--- src/rtl/prog_sequencer_pkg.sv ---
// Shared definitions for the program sequencer: state encoding, default
// program-counter width and the performance-counter ceiling.
package prog_sequencer_pkg;

  localparam int PC_W_DEFAULT = 10;

  typedef enum logic [2:0] {
    IDLE     = 3'd0,
    FETCH    = 3'd1,
    EXEC     = 3'd2,
    MEM_WAIT = 3'd3,
    HALT     = 3'd4
  } seq_state_t;

  localparam logic [31:0] CNT_MAX = 32'hFFFF_FFFF;

endpackage

--- src/rtl/prog_sequencer_if.sv ---
// Handshake/decoder bundle between the harness, decoder, branch LUT, data
// memory and the sequencer. The master side drives decoder flags and the
// handshake inputs; the slave side is the sequencer.
interface prog_sequencer_if
  import prog_sequencer_pkg::*;
#(
  parameter int PC_W = PC_W_DEFAULT
);

  logic            Start;
  logic            Jump;
  logic            BranchEn;
  logic            Taken;
  logic            LoadInst;
  logic            MemWrEn;
  logic            Ack;
  logic [PC_W-1:0] LutTarget;
  logic [PC_W-1:0] RegTarget;
  logic            MemReady;
  logic [PC_W-1:0] ProgCtr;
  logic            CommitEn;
  logic            MemReq;
  logic            Done;
  logic [2:0]      SeqState;

  modport master (
    output Start, Jump, BranchEn, Taken, LoadInst, MemWrEn, Ack,
    output LutTarget, RegTarget, MemReady,
    input  ProgCtr, CommitEn, MemReq, Done, SeqState
  );

  modport slave (
    input  Start, Jump, BranchEn, Taken, LoadInst, MemWrEn, Ack,
    input  LutTarget, RegTarget, MemReady,
    output ProgCtr, CommitEn, MemReq, Done, SeqState
  );

endinterface

--- src/rtl/prog_sequencer_next_pc_logic.sv ---
// Next program-counter mux: hold, ProgCtr+1 (wrapping), LUT target,
// register target, or zero on Start, chosen by the current state and the
// decoder flags.
module next_pc_logic
  import prog_sequencer_pkg::*;
#(
  parameter int PC_W = PC_W_DEFAULT
) (
  input  seq_state_t      state,
  input  logic            start,
  input  logic            jump,
  input  logic            branch_en,
  input  logic            taken,
  input  logic            load_inst,
  input  logic            mem_wr_en,
  input  logic            ack,
  input  logic            mem_ready,
  input  logic [PC_W-1:0] pc,
  input  logic [PC_W-1:0] lut_target,
  input  logic [PC_W-1:0] reg_target,
  output logic [PC_W-1:0] pc_next
);

  // Select the program counter for the next cycle; hold unless an instruction retires.
  always_comb begin
    // NOTE: assign the default first so every path drives pc_next and no latch is inferred.
    pc_next = pc;
    if (start) begin
      pc_next = '0;
    end else begin
      case (state)
        EXEC: begin
          if (ack || load_inst || mem_wr_en) begin
            pc_next = pc;
          end else if (branch_en && taken) begin
            pc_next = jump ? lut_target : reg_target;
          end else begin
            pc_next = pc + 1'b1;
          end
        end
        MEM_WAIT: begin
          if (mem_ready) pc_next = pc + 1'b1;
        end
        default: pc_next = pc;
      endcase
    end
  end

endmodule

--- src/rtl/prog_sequencer.sv ---
// Multi-cycle run controller: owns the program counter, steps each
// instruction through FETCH/EXEC/MEM_WAIT, gates commits to one per
// instruction and handles the Start/Done handshake.
// Optional build macro SEQ_PERF_EN adds CycleCnt/InstrCnt counters.
module prog_sequencer
  import prog_sequencer_pkg::*;
#(
  parameter int PC_W = PC_W_DEFAULT
) (
  input  logic                  Clk,
  input  logic                  Reset,
  prog_sequencer_if.slave       bus
`ifdef SEQ_PERF_EN
  ,
  output logic [31:0]           CycleCnt,
  output logic [31:0]           InstrCnt
`endif
);

  seq_state_t      state_q, state_d;
  logic [PC_W-1:0] pc_q, pc_d;
  logic            commit_en;

  next_pc_logic #(.PC_W(PC_W)) u_next_pc (
    .state      (state_q),
    .start      (bus.Start),
    .jump       (bus.Jump),
    .branch_en  (bus.BranchEn),
    .taken      (bus.Taken),
    .load_inst  (bus.LoadInst),
    .mem_wr_en  (bus.MemWrEn),
    .ack        (bus.Ack),
    .mem_ready  (bus.MemReady),
    .pc         (pc_q),
    .lut_target (bus.LutTarget),
    .reg_target (bus.RegTarget),
    .pc_next    (pc_d)
  );

  // Next-state and commit decode; Start overrides everything and never commits.
  always_comb begin
    state_d   = state_q;
    commit_en = 1'b0;
    if (bus.Start) begin
      state_d = IDLE;
    end else begin
      case (state_q)
        IDLE:  state_d = FETCH;
        FETCH: state_d = EXEC;
        EXEC: begin
          if (bus.Ack) begin
            state_d = HALT;
          end else if (bus.LoadInst || bus.MemWrEn) begin
            state_d = MEM_WAIT;
          end else begin
            commit_en = 1'b1;
            state_d   = FETCH;
          end
        end
        MEM_WAIT: begin
          if (bus.MemReady) begin
            commit_en = 1'b1;
            state_d   = FETCH;
          end
        end
        HALT:    state_d = HALT;
        default: state_d = IDLE;
      endcase
    end
  end

  // State and program-counter registers.
  always_ff @(posedge Clk or posedge Reset) begin
    // NOTE: sequential state uses non-blocking assignments so all flops update together.
    if (Reset) begin
      state_q <= IDLE;
      pc_q    <= '0;
    end else begin
      state_q <= state_d;
      pc_q    <= pc_d;
    end
  end

  assign bus.ProgCtr  = pc_q;
  assign bus.CommitEn = commit_en;
  assign bus.MemReq   = (state_q == MEM_WAIT);
  assign bus.Done     = (state_q == HALT);
  assign bus.SeqState = state_q;

`ifdef SEQ_PERF_EN
  logic [31:0] cycle_cnt_q, cycle_cnt_d;
  logic [31:0] instr_cnt_q, instr_cnt_d;

  // Saturating counters of active cycles and retired instructions; cleared by Start.
  always_comb begin
    cycle_cnt_d = cycle_cnt_q;
    instr_cnt_d = instr_cnt_q;
    if (bus.Start) begin
      cycle_cnt_d = '0;
      instr_cnt_d = '0;
    end else begin
      if (state_q != IDLE && state_q != HALT && cycle_cnt_q != CNT_MAX)
        cycle_cnt_d = cycle_cnt_q + 32'd1;
      if (commit_en && instr_cnt_q != CNT_MAX)
        instr_cnt_d = instr_cnt_q + 32'd1;
    end
  end

  // Counter registers.
  always_ff @(posedge Clk or posedge Reset) begin
    if (Reset) begin
      cycle_cnt_q <= '0;
      instr_cnt_q <= '0;
    end else begin
      cycle_cnt_q <= cycle_cnt_d;
      instr_cnt_q <= instr_cnt_d;
    end
  end

  assign CycleCnt = cycle_cnt_q;
  assign InstrCnt = instr_cnt_q;
`endif

endmodule

--- src/flat_wrapper.sv ---
// flat-port wrapper written by rule: the top's interface ports become plain ports
module prog_sequencer_flat import prog_sequencer_pkg::*;
#(
  parameter int PC_W = PC_W_DEFAULT
)
  (Clk, Reset, bus_Start, bus_Jump, bus_BranchEn, bus_Taken, bus_LoadInst, bus_MemWrEn, bus_Ack, bus_LutTarget, bus_RegTarget, bus_MemReady, bus_ProgCtr, bus_CommitEn, bus_MemReq, bus_Done, bus_SeqState);
  prog_sequencer_if #(.PC_W(PC_W)) bus_i ();
  input  logic Clk;
  input  logic Reset;
  input wire logic [$bits(bus_i.Start)-1:0] bus_Start;
  input wire logic [$bits(bus_i.Jump)-1:0] bus_Jump;
  input wire logic [$bits(bus_i.BranchEn)-1:0] bus_BranchEn;
  input wire logic [$bits(bus_i.Taken)-1:0] bus_Taken;
  input wire logic [$bits(bus_i.LoadInst)-1:0] bus_LoadInst;
  input wire logic [$bits(bus_i.MemWrEn)-1:0] bus_MemWrEn;
  input wire logic [$bits(bus_i.Ack)-1:0] bus_Ack;
  input wire logic [$bits(bus_i.LutTarget)-1:0] bus_LutTarget;
  input wire logic [$bits(bus_i.RegTarget)-1:0] bus_RegTarget;
  input wire logic [$bits(bus_i.MemReady)-1:0] bus_MemReady;
  output wire logic [$bits(bus_i.ProgCtr)-1:0] bus_ProgCtr;
  output wire logic [$bits(bus_i.CommitEn)-1:0] bus_CommitEn;
  output wire logic [$bits(bus_i.MemReq)-1:0] bus_MemReq;
  output wire logic [$bits(bus_i.Done)-1:0] bus_Done;
  output wire logic [$bits(bus_i.SeqState)-1:0] bus_SeqState;
  assign bus_i.Start = bus_Start;
  assign bus_i.Jump = bus_Jump;
  assign bus_i.BranchEn = bus_BranchEn;
  assign bus_i.Taken = bus_Taken;
  assign bus_i.LoadInst = bus_LoadInst;
  assign bus_i.MemWrEn = bus_MemWrEn;
  assign bus_i.Ack = bus_Ack;
  assign bus_i.LutTarget = bus_LutTarget;
  assign bus_i.RegTarget = bus_RegTarget;
  assign bus_i.MemReady = bus_MemReady;
  assign bus_ProgCtr = bus_i.ProgCtr;
  assign bus_CommitEn = bus_i.CommitEn;
  assign bus_MemReq = bus_i.MemReq;
  assign bus_Done = bus_i.Done;
  assign bus_SeqState = bus_i.SeqState;
  prog_sequencer #(.PC_W(PC_W)) u_core (.Clk(Clk), .Reset(Reset), .bus(bus_i));
endmodule
--- config.mk ---
export PLATFORM = asap7
export DESIGN_NAME = prog_sequencer_flat
export DESIGN_NICKNAME = d
export VERILOG_FILES = /design/src/rtl/prog_sequencer_pkg.sv /design/src/rtl/prog_sequencer_if.sv /design/src/rtl/prog_sequencer_next_pc_logic.sv /design/src/rtl/prog_sequencer.sv /design/src/flat_wrapper.sv
export SDC_FILE = /design/constraint.sdc
export NUM_CORES = 1
export LEC_CHECK = 0
export ABC_AREA = 1
export BUFFER_PORTS_ARGS = -buffer_cell BUFx2_ASAP7_75t_R
export CAP_MARGIN = 40
export CORE_ASPECT_RATIO = 1.25
export CORE_MARGIN = 2
export CORE_UTILIZATION = 45
export CORNER = TC
export CTS_BUF_LIST = BUFx8_ASAP7_75t_R
export CTS_CLUSTER_SIZE = 30
export DETAILED_ROUTE_END_ITERATION = 8
export PLACE_DENSITY = 0.75
export SYNTH_ARGS = -nofsm -noshare
export SYNTH_HDL_FRONTEND = slang
export SYNTH_SLANG_ARGS = --single-unit
--- constraint.sdc ---
# times in ps, capacitances in fF
create_clock -name Clk -period 430 [get_ports Clk]
set_clock_uncertainty 5 [all_clocks]
set_input_delay 21.5 -clock Clk [delete_from_list [all_inputs] [get_ports Clk]]
set_output_delay 21.5 -clock Clk [all_outputs]
set_load 5 [all_outputs]
==> results of run 1 <==
cell families after synthesis:
logic type / synth area share [%]
AOI/OAI and AO/OA: 28.6
DFF: 25.6
buffers and inverters: 11.3
other: 0.227
xor gates and xnor gates: 2.50
and+or+nand+nor: 31.8
cells in the final DEF, fill, tap and decap left out:
cell type    netlist  final
INVx2              2      2
NOR2x1            10     10
AO21x1             5      5
NAND2x2            2      2
XOR2x2             3      3
INVx6              1      1
OAI21x1           15     15
OAI22x1            2      2
AND3x1             3      3
NOR2x2             1      1
INVx1             27     28
BUFx6f             2      2
AND2x2            13     13
DFFASRHQNx1       13     13
TIEHIx1            1     13
NOR3x1             1      1
NAND3x1            7      7
AND2x4             2      2
NAND2x1           20     20
OA211x2            2      2
BUFx8              0      3
INVx3              1      1
BUFx2              2     45
AOI21x1           24     24
OR2x2              1      1
power by group:
group,leakage [nW],internal [mW],switching [mW]
Sequential,2.01,0.0306,0.00696
Clock,0.742,0.0241,0.0126
Combinational,15.3,0.0231,0.0346
final cells by class:
type,count,area (um^2),share of cell area [%]
Clock buffer,3,0.525,2.12
Clock inverter,1,0.0437,0.177
Inverter,31,1.49,6.01
Multi-Input combinational cell,111,12.1,48.9
Sequential cell,13,4.93,19.9
Tap cell,52,1.52,6.12
Tie cell,13,0.569,2.30
Timing Repair Buffer,47,3.57,14.4
worst max-delay path, cell delays in order, from the launching register on:
cell,delay (ps)
DFFASRHQNx1,90
INVx6,16
NOR2x1,17
NAND2x1,13
OAI21x1,69
AND2x4,44
BUFx2,29
worst max path at each step:
stage | end | cells past startpoint | slack, ps
finish | bus_CommitEn | 6 | 79
global route | bus_CommitEn | 6 | 70
CTS | bus_CommitEn | 6 | 79
detailed placement | u_core.bus.ProgCtr[3] | 8 | 119
global placement | u_core.bus.ProgCtr[1] | 8 | 123
floorplan | u_core.bus.ProgCtr[3] | 6 | 169
flip-flops by register name, indices dropped and copies added, names as in the netlist:
register / count
u_core.bus.ProgCtr: 10
u_core.bus.SeqState: 3
through the flow:
step / worst slack, ps / total power, mW / utilization, % / instance area (um^2)
2_1_floorplan: 169 / 0.0835 / - / 19.8
3_3_place_gp: 123 / 0.0954 / 58.9 / 23.9
3_5_place_dp: 119 / 0.0963 / 59.6 / 24.2
4_1_cts: 79.0 / 0.133 / 61.0 / 24.8
5_1_grt: 70.0 / 0.138 / 61.0 / 24.8
6_report: 78.8 / 0.132 / 61.0 / 24.8
layer usage:
| layer | GRT usage [%] | up-vias |
|---|---|---|
| M1 | - | 611 |
| M2 | 8.90 | 752 |
| M3 | 9.68 | 78 |
| M4 | 2.12 | 22 |
| M5 | 1.95 | 0 |
| M6 | 0 | 0 |
| M7 | 0 | - |
==> qor.log, run 1 <==
qor: layout.final_layout_size_suffix_gt1_share 35.6%
qor: yosys.synth.largest_area_cell DFFASRHQNx1
qor: setup_path.critical_path.reg2reg.startpoint u_core.bus.SeqState[2]
qor: sta.tightestPinTransition 147 ps
qor: die.placementRows 26
qor: yosys.yosysUniqueCellTypes 25
qor: setup_path.rr_endpoint u_core.bus.ProgCtr[3]
qor: route.route.final.wire_length 410 um
qor: setup_path.critical_path.endpoint_type output pin
qor: route.drt_first_pass_iters 2
qor: placement.post_dp_hpwl 360 um
qor: grt.wire_length_of_the_first_global_routing_pass 684 um
qor: route.vias 1463
qor: yosys.netlist_top_cells_area DFFASRHQNx1, AOI21x1, NAND2x1
qor: sta.final_max_slew_viol_count 0
qor: cts.post-cts-setup-buffers 0
qor: die.core_area 40.6 um^2
qor: yosys.ys_top_cells_by_count INVx1, AOI21x1, NAND2x1
qor: route.initialDrtViolationCount 33
qor: setup_path.startpoint u_core.bus.SeqState[2]
qor: route.detail-route-antenna-nets 0
qor: cts.root_buffer BUFx8
qor: grt.grt_usage 4.66%
qor: sta.setup_repair_after_global_routing_missed_its_margin false
qor: yosys.yosysTopAreaCellShare 25.6%
qor: setup_path.worst-setup-path-type flop to output pin
qor: setup_path.reg2regPathDepth 8
qor: sta.setup_viol 0
qor: route.route.detailed.wl_per_inst 1.51 um
qor: layout.insertedDiodeCount 0
qor: yosys.ys_warn_count 1
qor: die.starting_density 47.5%
qor: grt.grt.overflow.total 0
qor: setup_path.crit_fanout 13
qor: route.m3RoutedLength 201 um
qor: pwr.pwr_density_cell 5330 nW/um^2
qor: cts.tritoncts built
qor: layout.layout.filler_cells 226
qor: grt.first_global_vias 1437
qor: cts.cts_made_buffers 3
qor: route.route.layer.m2.wl 148 um
qor: placement.placed_cells_incl_taps 267
qor: die.floorplan.io_pins 46
qor: sta.period_share 81.7%
qor: sta.fin_worst_hold_slack 0.349 ps
qor: yosys.synth-seq-area-share 25.6%
qor: route.remaining_drc_errors 0
qor: yosys.ys_seq_elements 13
qor: die.chipWidth 9.85 um
qor: sta.hold_violations 0
qor: placement.port_buffers 45
qor: placement.replace_congestion 0.509
qor: route.m4_wirelength 38 um
qor: min_path.timing.hold.worst.class input pin to async pin
qor: yosys.synthArstFlopShare 100%
qor: die.design.die.area 111 um^2
qor: die.die_height 11.3 um
qor: cts.clkSlewWorstSetupHoldPaths 12 ps
qor: cts.numClockSinks 13
qor: route.vias_per_cell 5.40
qor: cts.cts-root-to-sink-buffers 2
qor: route.highest_metal_layer_with_signal_wires M5
qor: yosys.yosys.cell_count.top_type INVx1
qor: pwr.leakagePower 18.0 nW
qor: setup_path.worst_ep_arrival_time 325 ps
qor: flow_run.max-cap-violations 0
qor: cts.holdBufCountCts 0
qor: pwr.max-vdd-ir-drop 2.58 mV
qor: yosys.yosys_most_used_dff DFFASRHQNx1
qor: cts.clk_latency 43 ps
qor: layout.post_layout_nonfiller_instances 271
qor: sta.max-slew-margin-rel 54.2%
qor: cts.cts-htree-levels 1
qor: yosys.synthesis.area 19.3 um^2
qor: yosys.synth_area_per_cell 0.118 um^2
qor: setup_path.timing.critical_path.from_type flop
qor: grt.largest_net_degree_at_the_start_of_global_routing 14
qor: sta.fmaxAchievable 2850 MHz
qor: layout.design.final.nets 250
qor: cts.cts_repair_resize_count 0
qor: yosys.syn_inst 163
qor: setup_path.regToRegSetupSlack 119 ps
qor: sta.tns 0 ps
qor: layout.flow.area_growth_from_synthesis 28.4%
qor: setup_path.cp_data_required_time 404 ps
qor: sta.finalCriticalPeriod 351 ps
qor: outcome.status finished, final reports clean
Note: power is estimated with default switching activity, not from simulation.
==> run 2: changes to the inputs <==
==> constraint.sdc (replaced) <==
# times in ps, capacitances in fF
create_clock -name Clk -period 330 [get_ports Clk]
set_clock_uncertainty 5 [all_clocks]
set_input_delay 16.5 -clock Clk [delete_from_list [all_inputs] [get_ports Clk]]
set_output_delay 16.5 -clock Clk [all_outputs]
set_load 5 [all_outputs]
==> run 2 against run 1 <==
Net effect:
- total power rose by 31%
- count of clock-buffer cells in the layout unchanged
- critical path depth fell by 1
- worst setup slack worse by 55 ps
- largest cell class unchanged
- highest routed layer unchanged
==> qor.log, run 2 (synthesis gave the netlist of run 1 again) <==
qor: route.detail-route-antenna-nets 0 [unchanged]
qor: route.route.final.wire_length 401 um [was 410 um]
qor: layout.flow.area_growth_from_synthesis 29.0% [was 28.4%]
qor: route.m4_wirelength 41 um [was 38 um]
qor: route.vias_per_cell 5.49 [was 5.40]
qor: layout.final_layout_size_suffix_gt1_share 36.2% [was 35.6%]
qor: outcome.status finished, final reports clean [unchanged]
qor: layout.final_cell_mix BUFx2, INVx1, AOI21x1 [unchanged]
qor: setup_path.startpoint u_core.bus.SeqState[0] [was u_core.bus.SeqState[2]]
qor: setup_path.path_cells NOR2x2 > AND2x4 > AOI21x1 > AND2x4 > BUFx2 [was INVx6 > NOR2x1 > NAND2x1 > OAI21x1 > AND2x4 > BUFx2]
qor: route.route.detailed.wl_per_inst 1.47 um [was 1.51 um]
qor: die.chipWidth 9.85 um [unchanged]
qor: setup_path.cp_data_required_time 309 ps [was 404 ps]
qor: route.m3RoutedLength 194 um [was 201 um]
qor: die.starting_density 47.5% [unchanged]
qor: sta.hold_violations 0 [unchanged]
qor: placement.port_buffers 45 [unchanged]
qor: setup_path.worst-setup-path-type flop to output pin [unchanged]
qor: cts.cts_made_buffers 3 [unchanged]
qor: placement.replace_congestion 0.507 [was 0.509]
qor: pwr.sequential_share_of_power 28.5% [about the same]
qor: layout.final_core_utilization 61.3% [was 61.0%]
qor: placement.placed_cells_incl_taps 268 [was 267]
qor: setup_path.reg2regPathDepth 8 [unchanged]
qor: cts.root_buffer BUFx8 [unchanged]
qor: sta.setup_viol 0 [unchanged]
qor: sta.period_share 92.9%
qor: pwr.switchingPower 0.0713 mW [was 0.0543 mW]
qor: setup_path.critical_path.reg2reg.startpoint u_core.bus.SeqState[2] [unchanged]
qor: layout.mostFrequentLayoutCell BUFx2 [unchanged]
qor: layout.largest_register_ffs 10 [unchanged]
qor: setup_path.critical_path.most_common_cell AND2x4
qor: cts.clk_latency 43 ps [about the same]
qor: cts.tritoncts built [unchanged]
qor: pwr.max-vdd-ir-drop 3.10 mV [was 2.58 mV]
qor: setup_path.rr_endpoint u_core.bus.ProgCtr[5] [was u_core.bus.ProgCtr[3]]
qor: grt.wire_length_of_the_first_global_routing_pass 644 um [was 684 um]
qor: cts.numClockSinks 13 [unchanged]
qor: min_path.timing.hold.worst.class input pin to flop [was input pin to async pin]
qor: die.design.die.area 111 um^2 [unchanged]
qor: sta.finalCriticalPeriod 307 ps
qor: setup_path.critical_path.max_stage_delay 79 ps [was 90 ps]
qor: setup_path.timing.critical_path.from_type flop [unchanged]
qor: cts.clkSlewWorstSetupHoldPaths 13 ps [was 12 ps]
qor: layout.post_layout_nonfiller_instances 273 [was 271]
qor: sta.fin_worst_hold_slack 5.07 ps [was 0.349 ps]
qor: flow_run.max-cap-violations 0 [unchanged]
qor: cts.cts-root-to-sink-buffers 2 [unchanged]
qor: setup_path.critical_path.endpoint bus_CommitEn [unchanged]
qor: sta.final_max_slew_viol_count 0 [unchanged]
qor: grt.largest_net_degree_at_the_start_of_global_routing 16 [was 14]
qor: cts.cts-htree-levels 1 [unchanged]
qor: die.floorplan.io_pins 46 [unchanged]
qor: route.initialDrtViolationCount 11 [was 33]
qor: grt.grt.overflow.total 0 [unchanged]
qor: layout.layout.filler_cells 236 [was 226]
qor: sta.setup_repair_after_global_routing_missed_its_margin false [unchanged]
qor: setup_path.crit_fanout 6 [was 13]
qor: min_path.min_delay_path_depth 4
qor: grt.grt_usage 4.42% [was 4.66%]
qor: die.die_height 11.3 um [unchanged]
qor: placement.placement.cell_area 24.2 um^2 [about the same]
qor: setup_path.critical_path.endpoint_type output pin [unchanged]
qor: cts.post-cts-setup-buffers 0 [unchanged]
qor: setup_path.worst_ep_arrival_time 285 ps [was 325 ps]
qor: pwr.internal_power 0.101 mW [was 0.0778 mW]
qor: sta.tns 0 ps [unchanged]
qor: route.drt_first_pass_iters 2 [unchanged]
qor: route.vias 1498 [was 1463]
qor: sta.fmaxAchievable 3260 MHz
qor: pwr.pwr_density_cell 6950 nW/um^2 [was 5330 nW/um^2]
qor: pwr.leakagePower 18.1 nW [was 18.0 nW]
qor: die.placementRows 26 [unchanged]
qor: setup_path.cell_with_the_biggest_individual_delay_on_the_critical_path DFFASRHQNx1 [unchanged]
qor: min_path.min_from bus_Start
qor: pwr.sw_frac_of_total 41.3% [was 41.1%]
qor: layout.design.final.nets 252 [was 250]
qor: layout.insertedDiodeCount 0 [unchanged]
qor: die.core_area 40.6 um^2 [unchanged]
qor: grt.first_global_vias 1418 [was 1437]
qor: setup_path.regToRegSetupSlack 62 ps [was 119 ps]
qor: route.route.layer.m2.wl 143 um [was 148 um]
qor: pwr.share_clk_of_total_power 28.0% [was 27.8%]
qor: sta.max-slew-margin-rel 63.4% [was 54.2%]
qor: sta.tightestPinTransition 117 ps [was 147 ps]
qor: pwr.power.combinational.fraction 43.5% [was 43.8%]
qor: layout.stdcell_area 24.9 um^2 [was 24.8 um^2]
qor: route.remaining_drc_errors 0 [unchanged]
qor: placement.post_dp_hpwl 354 um [was 360 um]
## run 2: changes by cell type in the layout (fill, tap and decap cells not counted), sizes merged
cell / delta
BUF: +2
## run 2: area by class of cell
cell class	instances	area (um^2)	area share, %
multi-input cells	111	12.1	48.7
inverters	31	1.49	5.98
flip-flops and latches	13	4.93	19.8
clock buffers	3	0.525	2.11
well taps	52	1.52	6.10
tie cells	13	0.569	2.29
repair buffers	49	3.67	14.8
clock inverters	1	0.0437	0.176
## run 2: worst max-delay path, delay by kind of cell (launching register included)
family                 cells  cell delay (ps)
AND/OR/NAND/NOR            3               91
AO/OA/AOI/OAI              1               39
flip-flops                 1               79
buffers and inverters      1               29
## run 2: power groups by stage
stage / Clock [mW] / Sequential [mW] / Combinational [mW]
after floorplan: 0 / 0.0477 / 0.0611
after global placement: 0 / 0.0497 / 0.0751
after detailed placement: 0 / 0.0499 / 0.0755
after CTS: 0.0491 / 0.0492 / 0.0758
after global routing: 0.0507 / 0.0497 / 0.0789
final: 0.0484 / 0.0492 / 0.0751
## run 2: layer usage
layer	track usage [%]	share of wire (%)	vias up
M1	-	-	615
M2	8.07	36	789
M3	9.07	48	71
M4	2.40	10	23
M5	2.02	5.2	0
M6	0	0	0
M7	0	0	-
## run 2: worst min path at each step
stage	end
2_1_floorplan	u_core.bus.ProgCtr[0]
3_3_place_gp	u_core.bus.SeqState[0]
3_5_place_dp	u_core.bus.SeqState[1]
4_1_cts	u_core.bus.ProgCtr[2]
6_report	u_core.bus.ProgCtr[1]
5_1_grt	u_core.bus.ProgCtr[2]
## run 2: repair_timing
| item | CTS | global route |
|---|---|---|
| endpoints found under the hold margin | 13 | 0 |
| hold buffers | 1 | 0 |
| resized for setup | 0 | 0 |
## run 2: per-stage QoR
| step | setup WS [ps] | total power, mW |
|---|---|---|
| after floorplan | 68.7 | 0.109 |
| after global placement | 57.5 | 0.125 |
| after detailed placement | 58.9 | 0.125 |
| after CTS | 23.8 | 0.174 |
| after global routing | 15.9 | 0.179 |
| final | 23.5 | 0.173 |
==> run 3: changes to the inputs <==
--- a/config.mk
+++ b/config.mk
@@ -5,17 +5,16 @@
 export SDC_FILE = /design/constraint.sdc
 export NUM_CORES = 1
 export LEC_CHECK = 0
-export ABC_AREA = 1
 export BUFFER_PORTS_ARGS = -buffer_cell BUFx2_ASAP7_75t_R
 export CAP_MARGIN = 40
-export CORE_ASPECT_RATIO = 1.25
+export CORE_ASPECT_RATIO = 0.9
 export CORE_MARGIN = 2
-export CORE_UTILIZATION = 45
+export CORE_UTILIZATION = 40
 export CORNER = TC
 export CTS_BUF_LIST = BUFx8_ASAP7_75t_R
 export CTS_CLUSTER_SIZE = 30
 export DETAILED_ROUTE_END_ITERATION = 8
-export PLACE_DENSITY = 0.75
+export PLACE_DENSITY = 0.71
 export SYNTH_ARGS = -nofsm -noshare
 export SYNTH_HDL_FRONTEND = slang
 export SYNTH_SLANG_ARGS = --single-unit
==> run 3 against run 2 <==
Net effect:
- combinational power is 35% lower
- critical path depth stayed put
- synthesized area is 21% lower
- register-to-register slack worse by 14 ps
- count of clock-buffer cells in the layout stayed put
- cell count is 18% lower
- core utilization is 5.0 points lower
- synthesized cell count is 23% lower
- sequential share of layout area is 4.2 points higher
- hold slack better by 4.1 ps
- worst setup slack worse by 9.4 ps
- first-iteration DRC count grew to 3.3 times the previous value
==> qor.log, run 3 <==
qor: yosys.synth_area_per_cell 0.122 um^2 [was 0.118 um^2]
qor: yosys.synth_simple_gate_area_share 27.0% [was 31.8%]
qor: yosys.synthArstFlopShare 100% [unchanged]
qor: route.route.final.wire_length 411 um [was 401 um]
qor: sta.tns 0 ps [unchanged]
qor: setup_path.regToRegSetupSlack 48 ps [was 62 ps]
qor: grt.grt.overflow.total 0 [unchanged]
qor: yosys.ys_warn_count 1 [unchanged]
qor: route.detail-route-antenna-nets 0 [unchanged]
qor: yosys.yosysTopAreaCellShare 32.2% [was 25.6%]
qor: yosys.synth.largest_area_cell DFFASRHQNx1 [unchanged]
qor: yosys.syn_inst 125 [was 163]
qor: setup_path.crit_fanout 12 [was 6]
qor: sta.setup_repair_after_global_routing_missed_its_margin false [unchanged]
qor: cts.numClockSinks 13 [unchanged]
qor: setup_path.worst-setup-path-type flop to output pin [unchanged]
qor: pwr.post-layout-total-power 0.136 mW [was 0.173 mW]
qor: sta.fin_worst_hold_slack 9.14 ps [was 5.07 ps]
qor: route.remaining_drc_errors 0 [unchanged]
qor: cts.clkSlewWorstSetupHoldPaths 12 ps [was 13 ps]
qor: setup_path.reg2regPathDepth 5 [was 8]
qor: yosys.netlist_top_cells_area DFFASRHQNx1, AO21x1, AO22x1 [was DFFASRHQNx1, AOI21x1, NAND2x1]
qor: grt.largest_net_degree_at_the_start_of_global_routing 16 [unchanged]
qor: placement.placed_cells_incl_taps 219 [was 268]
qor: grt.first_global_vias 1375 [was 1418]
qor: sta.setup_viol 0 [unchanged]
qor: placement.replace_congestion 0.522 [was 0.507]
qor: layout.final_cell_mix BUFx2, AO21x1, INVx1 [was BUFx2, INVx1, AOI21x1]
qor: route.vias 1415 [was 1498]
qor: sta.hold_violations 0 [unchanged]
qor: layout.largest_register_ffs 10 [unchanged]
qor: cts.post-cts-setup-buffers 0 [unchanged]
qor: pwr.max-vdd-ir-drop 2.47 mV [was 3.10 mV]
qor: yosys.synth_fa_ha_area_share 0% [unchanged]
qor: outcome.status finished, final reports clean [unchanged]
qor: yosys.yosys_most_used_dff DFFASRHQNx1 [unchanged]
qor: route.drt_first_pass_iters 2 [unchanged]
qor: yosys.ys_top_cells_by_count AO21x1, INVx1, DFFASRHQNx1 [was INVx1, AOI21x1, NAND2x1]
qor: die.chipWidth 10.5 um [was 9.85 um]
qor: placement.placement.cell_area 19.8 um^2 [was 24.2 um^2]
qor: sta.tightestPinTransition 114 ps [was 117 ps]
qor: cts.cts_made_buffers 3 [unchanged]
qor: grt.wire_length_of_the_first_global_routing_pass 637 um [was 644 um]
qor: yosys.synth_comb_area_leader compound AO/OA/AOI/OAI gates [was simple AND/OR/NAND/NOR gates]
qor: die.floorplan.io_pins 46 [unchanged]
qor: setup_path.critical_path.reg2reg.startpoint u_core.bus.SeqState[2] [unchanged]
qor: layout.design.final.nets 213 [was 252]
qor: layout.post_layout_nonfiller_instances 224 [was 273]
qor: route.m3RoutedLength 215 um [was 194 um]
qor: setup_path.rr_endpoint u_core.bus.ProgCtr[5] [unchanged]
qor: layout.insertedDiodeCount 0 [unchanged]
qor: placement.port_buffers 45 [unchanged]
qor: layout.final_layout_size_suffix_gt1_share 41.8% [was 36.2%]
qor: setup_path.worst_ep_arrival_time 294 ps [was 285 ps]
qor: pwr.pwr_density_cell 6620 nW/um^2 [was 6950 nW/um^2]
qor: yosys.ys_seq_elements 13 [unchanged]
qor: flow_run.max-cap-violations 0 [unchanged]
qor: sta.max-slew-margin-rel 64.5% [was 63.4%]
qor: sta.period_share 95.7% [was 92.9%]
qor: die.placementRows 21 [was 26]
qor: cts.cts-root-to-sink-buffers 2 [unchanged]
qor: sta.post-route-worst-setup-slack 14.0 ps [was 23.5 ps]
qor: layout.stdcell_area 20.5 um^2 [was 24.9 um^2]
qor: grt.grt_usage 4.73% [was 4.42%]
qor: die.starting_density 42.0% [was 47.5%]
qor: sta.final_max_slew_viol_count 0 [unchanged]
qor: placement.post_dp_hpwl 344 um [was 354 um]
qor: cts.root_buffer BUFx8 [unchanged]
qor: pwr.leakagePower 14.8 nW [was 18.1 nW]
qor: cts.clk_latency 43 ps [about the same]
qor: setup_path.timing.critical_path.from_type flop [unchanged]
qor: yosys.synth-xor-area-share 0% [was 2.50%]
qor: sta.finalCriticalPeriod 316 ps [was 307 ps]
qor: layout.mostFrequentLayoutCell BUFx2 [unchanged]
qor: yosys.synth-seq-area-share 32.2% [was 25.6%]
qor: layout.final_core_utilization 56.3% [was 61.3%]
qor: die.core_area 36.4 um^2 [was 40.6 um^2]
qor: die.design.die.area 104 um^2 [was 111 um^2]
qor: setup_path.critical_path.endpoint_type output pin [unchanged]
qor: route.vias_per_cell 6.32 [was 5.49]
qor: route.m4_wirelength 35 um [was 41 um]
qor: route.route.detailed.wl_per_inst 1.83 um [was 1.47 um]
qor: yosys.yosysUniqueCellTypes 29 [was 25]
qor: placement.place_ws 46.8 ps [was 58.9 ps]
qor: min_path.timing.hold.worst.class input pin to async pin [was input pin to flop]
qor: sta.fmaxAchievable 3170 MHz [was 3260 MHz]
qor: route.route.layer.m2.wl 122 um [was 143 um]
qor: yosys.synth_compound_gate_area_share 31.0% [was 28.6%]
qor: cts.tritoncts built [unchanged]
qor: setup_path.cp_data_required_time 309 ps [about the same]
qor: layout.flow.area_growth_from_synthesis 34.0% [was 29.0%]
qor: yosys.synthesis.area 15.3 um^2 [was 19.3 um^2]
qor: die.die_height 9.87 um [was 11.3 um]
qor: yosys.yosys.cell_count.top_type AO21x1 [was INVx1]
qor: route.initialDrtViolationCount 36 [was 11]
qor: cts.cts-htree-levels 1 [unchanged]
-- run 3: cell count changes after synthesis, sizes merged, moves of 10 or more --
| cell | change |
|---|---|
| INV | -13 |
| AO22 | +10 |
| NAND2 | -20 |
| AOI21 | -23 |
| AO21 | +14 |
| OAI21 | -13 |
-- run 3: worst max path at each step --
stage	slack, ps	from	to
2_1_floorplan	60	u_core.bus.SeqState[0]	u_core.bus.ProgCtr[8]
3_3_place_gp	53	u_core.bus.SeqState[0]	u_core.bus.ProgCtr[3]
3_5_place_dp	47	u_core.bus.SeqState[0]	u_core.bus.ProgCtr[3]
4_1_cts	3	u_core.bus.SeqState[0]	bus_CommitEn
5_1_grt	3	u_core.bus.SeqState[0]	bus_CommitEn
6_report	14	u_core.bus.SeqState[0]	bus_CommitEn
-- run 3: layout make-up --
type	instances	area [um^2]
clock buffer	3	0.525
clock inverter	1	0.0437
sequential	13	4.93
multi-input combinational	87	8.95
tap	42	1.22
fill	213	15.9
timing repair buffer	47	3.44
inverter	18	0.831
tie	13	0.569
-- run 3: power breakdown --
| part | total (mW) | leakage (nW) | internal (mW) | switching [mW] |
|---|---|---|---|---|
| logic | 0.0489 | 12.1 | 0.0222 | 0.0266 |
| clock network | 0.0480 | 0.742 | 0.0313 | 0.0167 |
| registers | 0.0389 | 1.95 | 0.0346 | 0.00430 |
-- run 3: per-layer routing --
| metal | share of wire (%) | GRT usage (%) |
|---|---|---|
| M7 | 0 | 0 |
| M4 | 8.5 | 2.35 |
| M6 | 0 | 0 |
| M2 | 30 | 8.06 |
| M5 | 9.2 | 2.63 |
| M3 | 52 | 10.1 |
-- run 3: what timing repair did --
action                                  in CTS  in global routing
gates resized for setup                      0                  1
endpoints found under the setup margin       0                  1
hold buffers                                 1                  0
endpoints found under the hold margin       13                  0
-- run 3: cell families after synthesis --
group | Yosys count
buffers and inverters | 24
DFF | 13
AOI/OAI and AO/OA | 42
other | 1
and+or+nand+nor | 45
-- run 3: critical path, stage by stage, from the launching register on --
cell and delay (ps):
DFFASRHQNx1 78, INVx2 30, OR4x1 26, AND3x2 49, NOR2x2 29, BUFx2 36
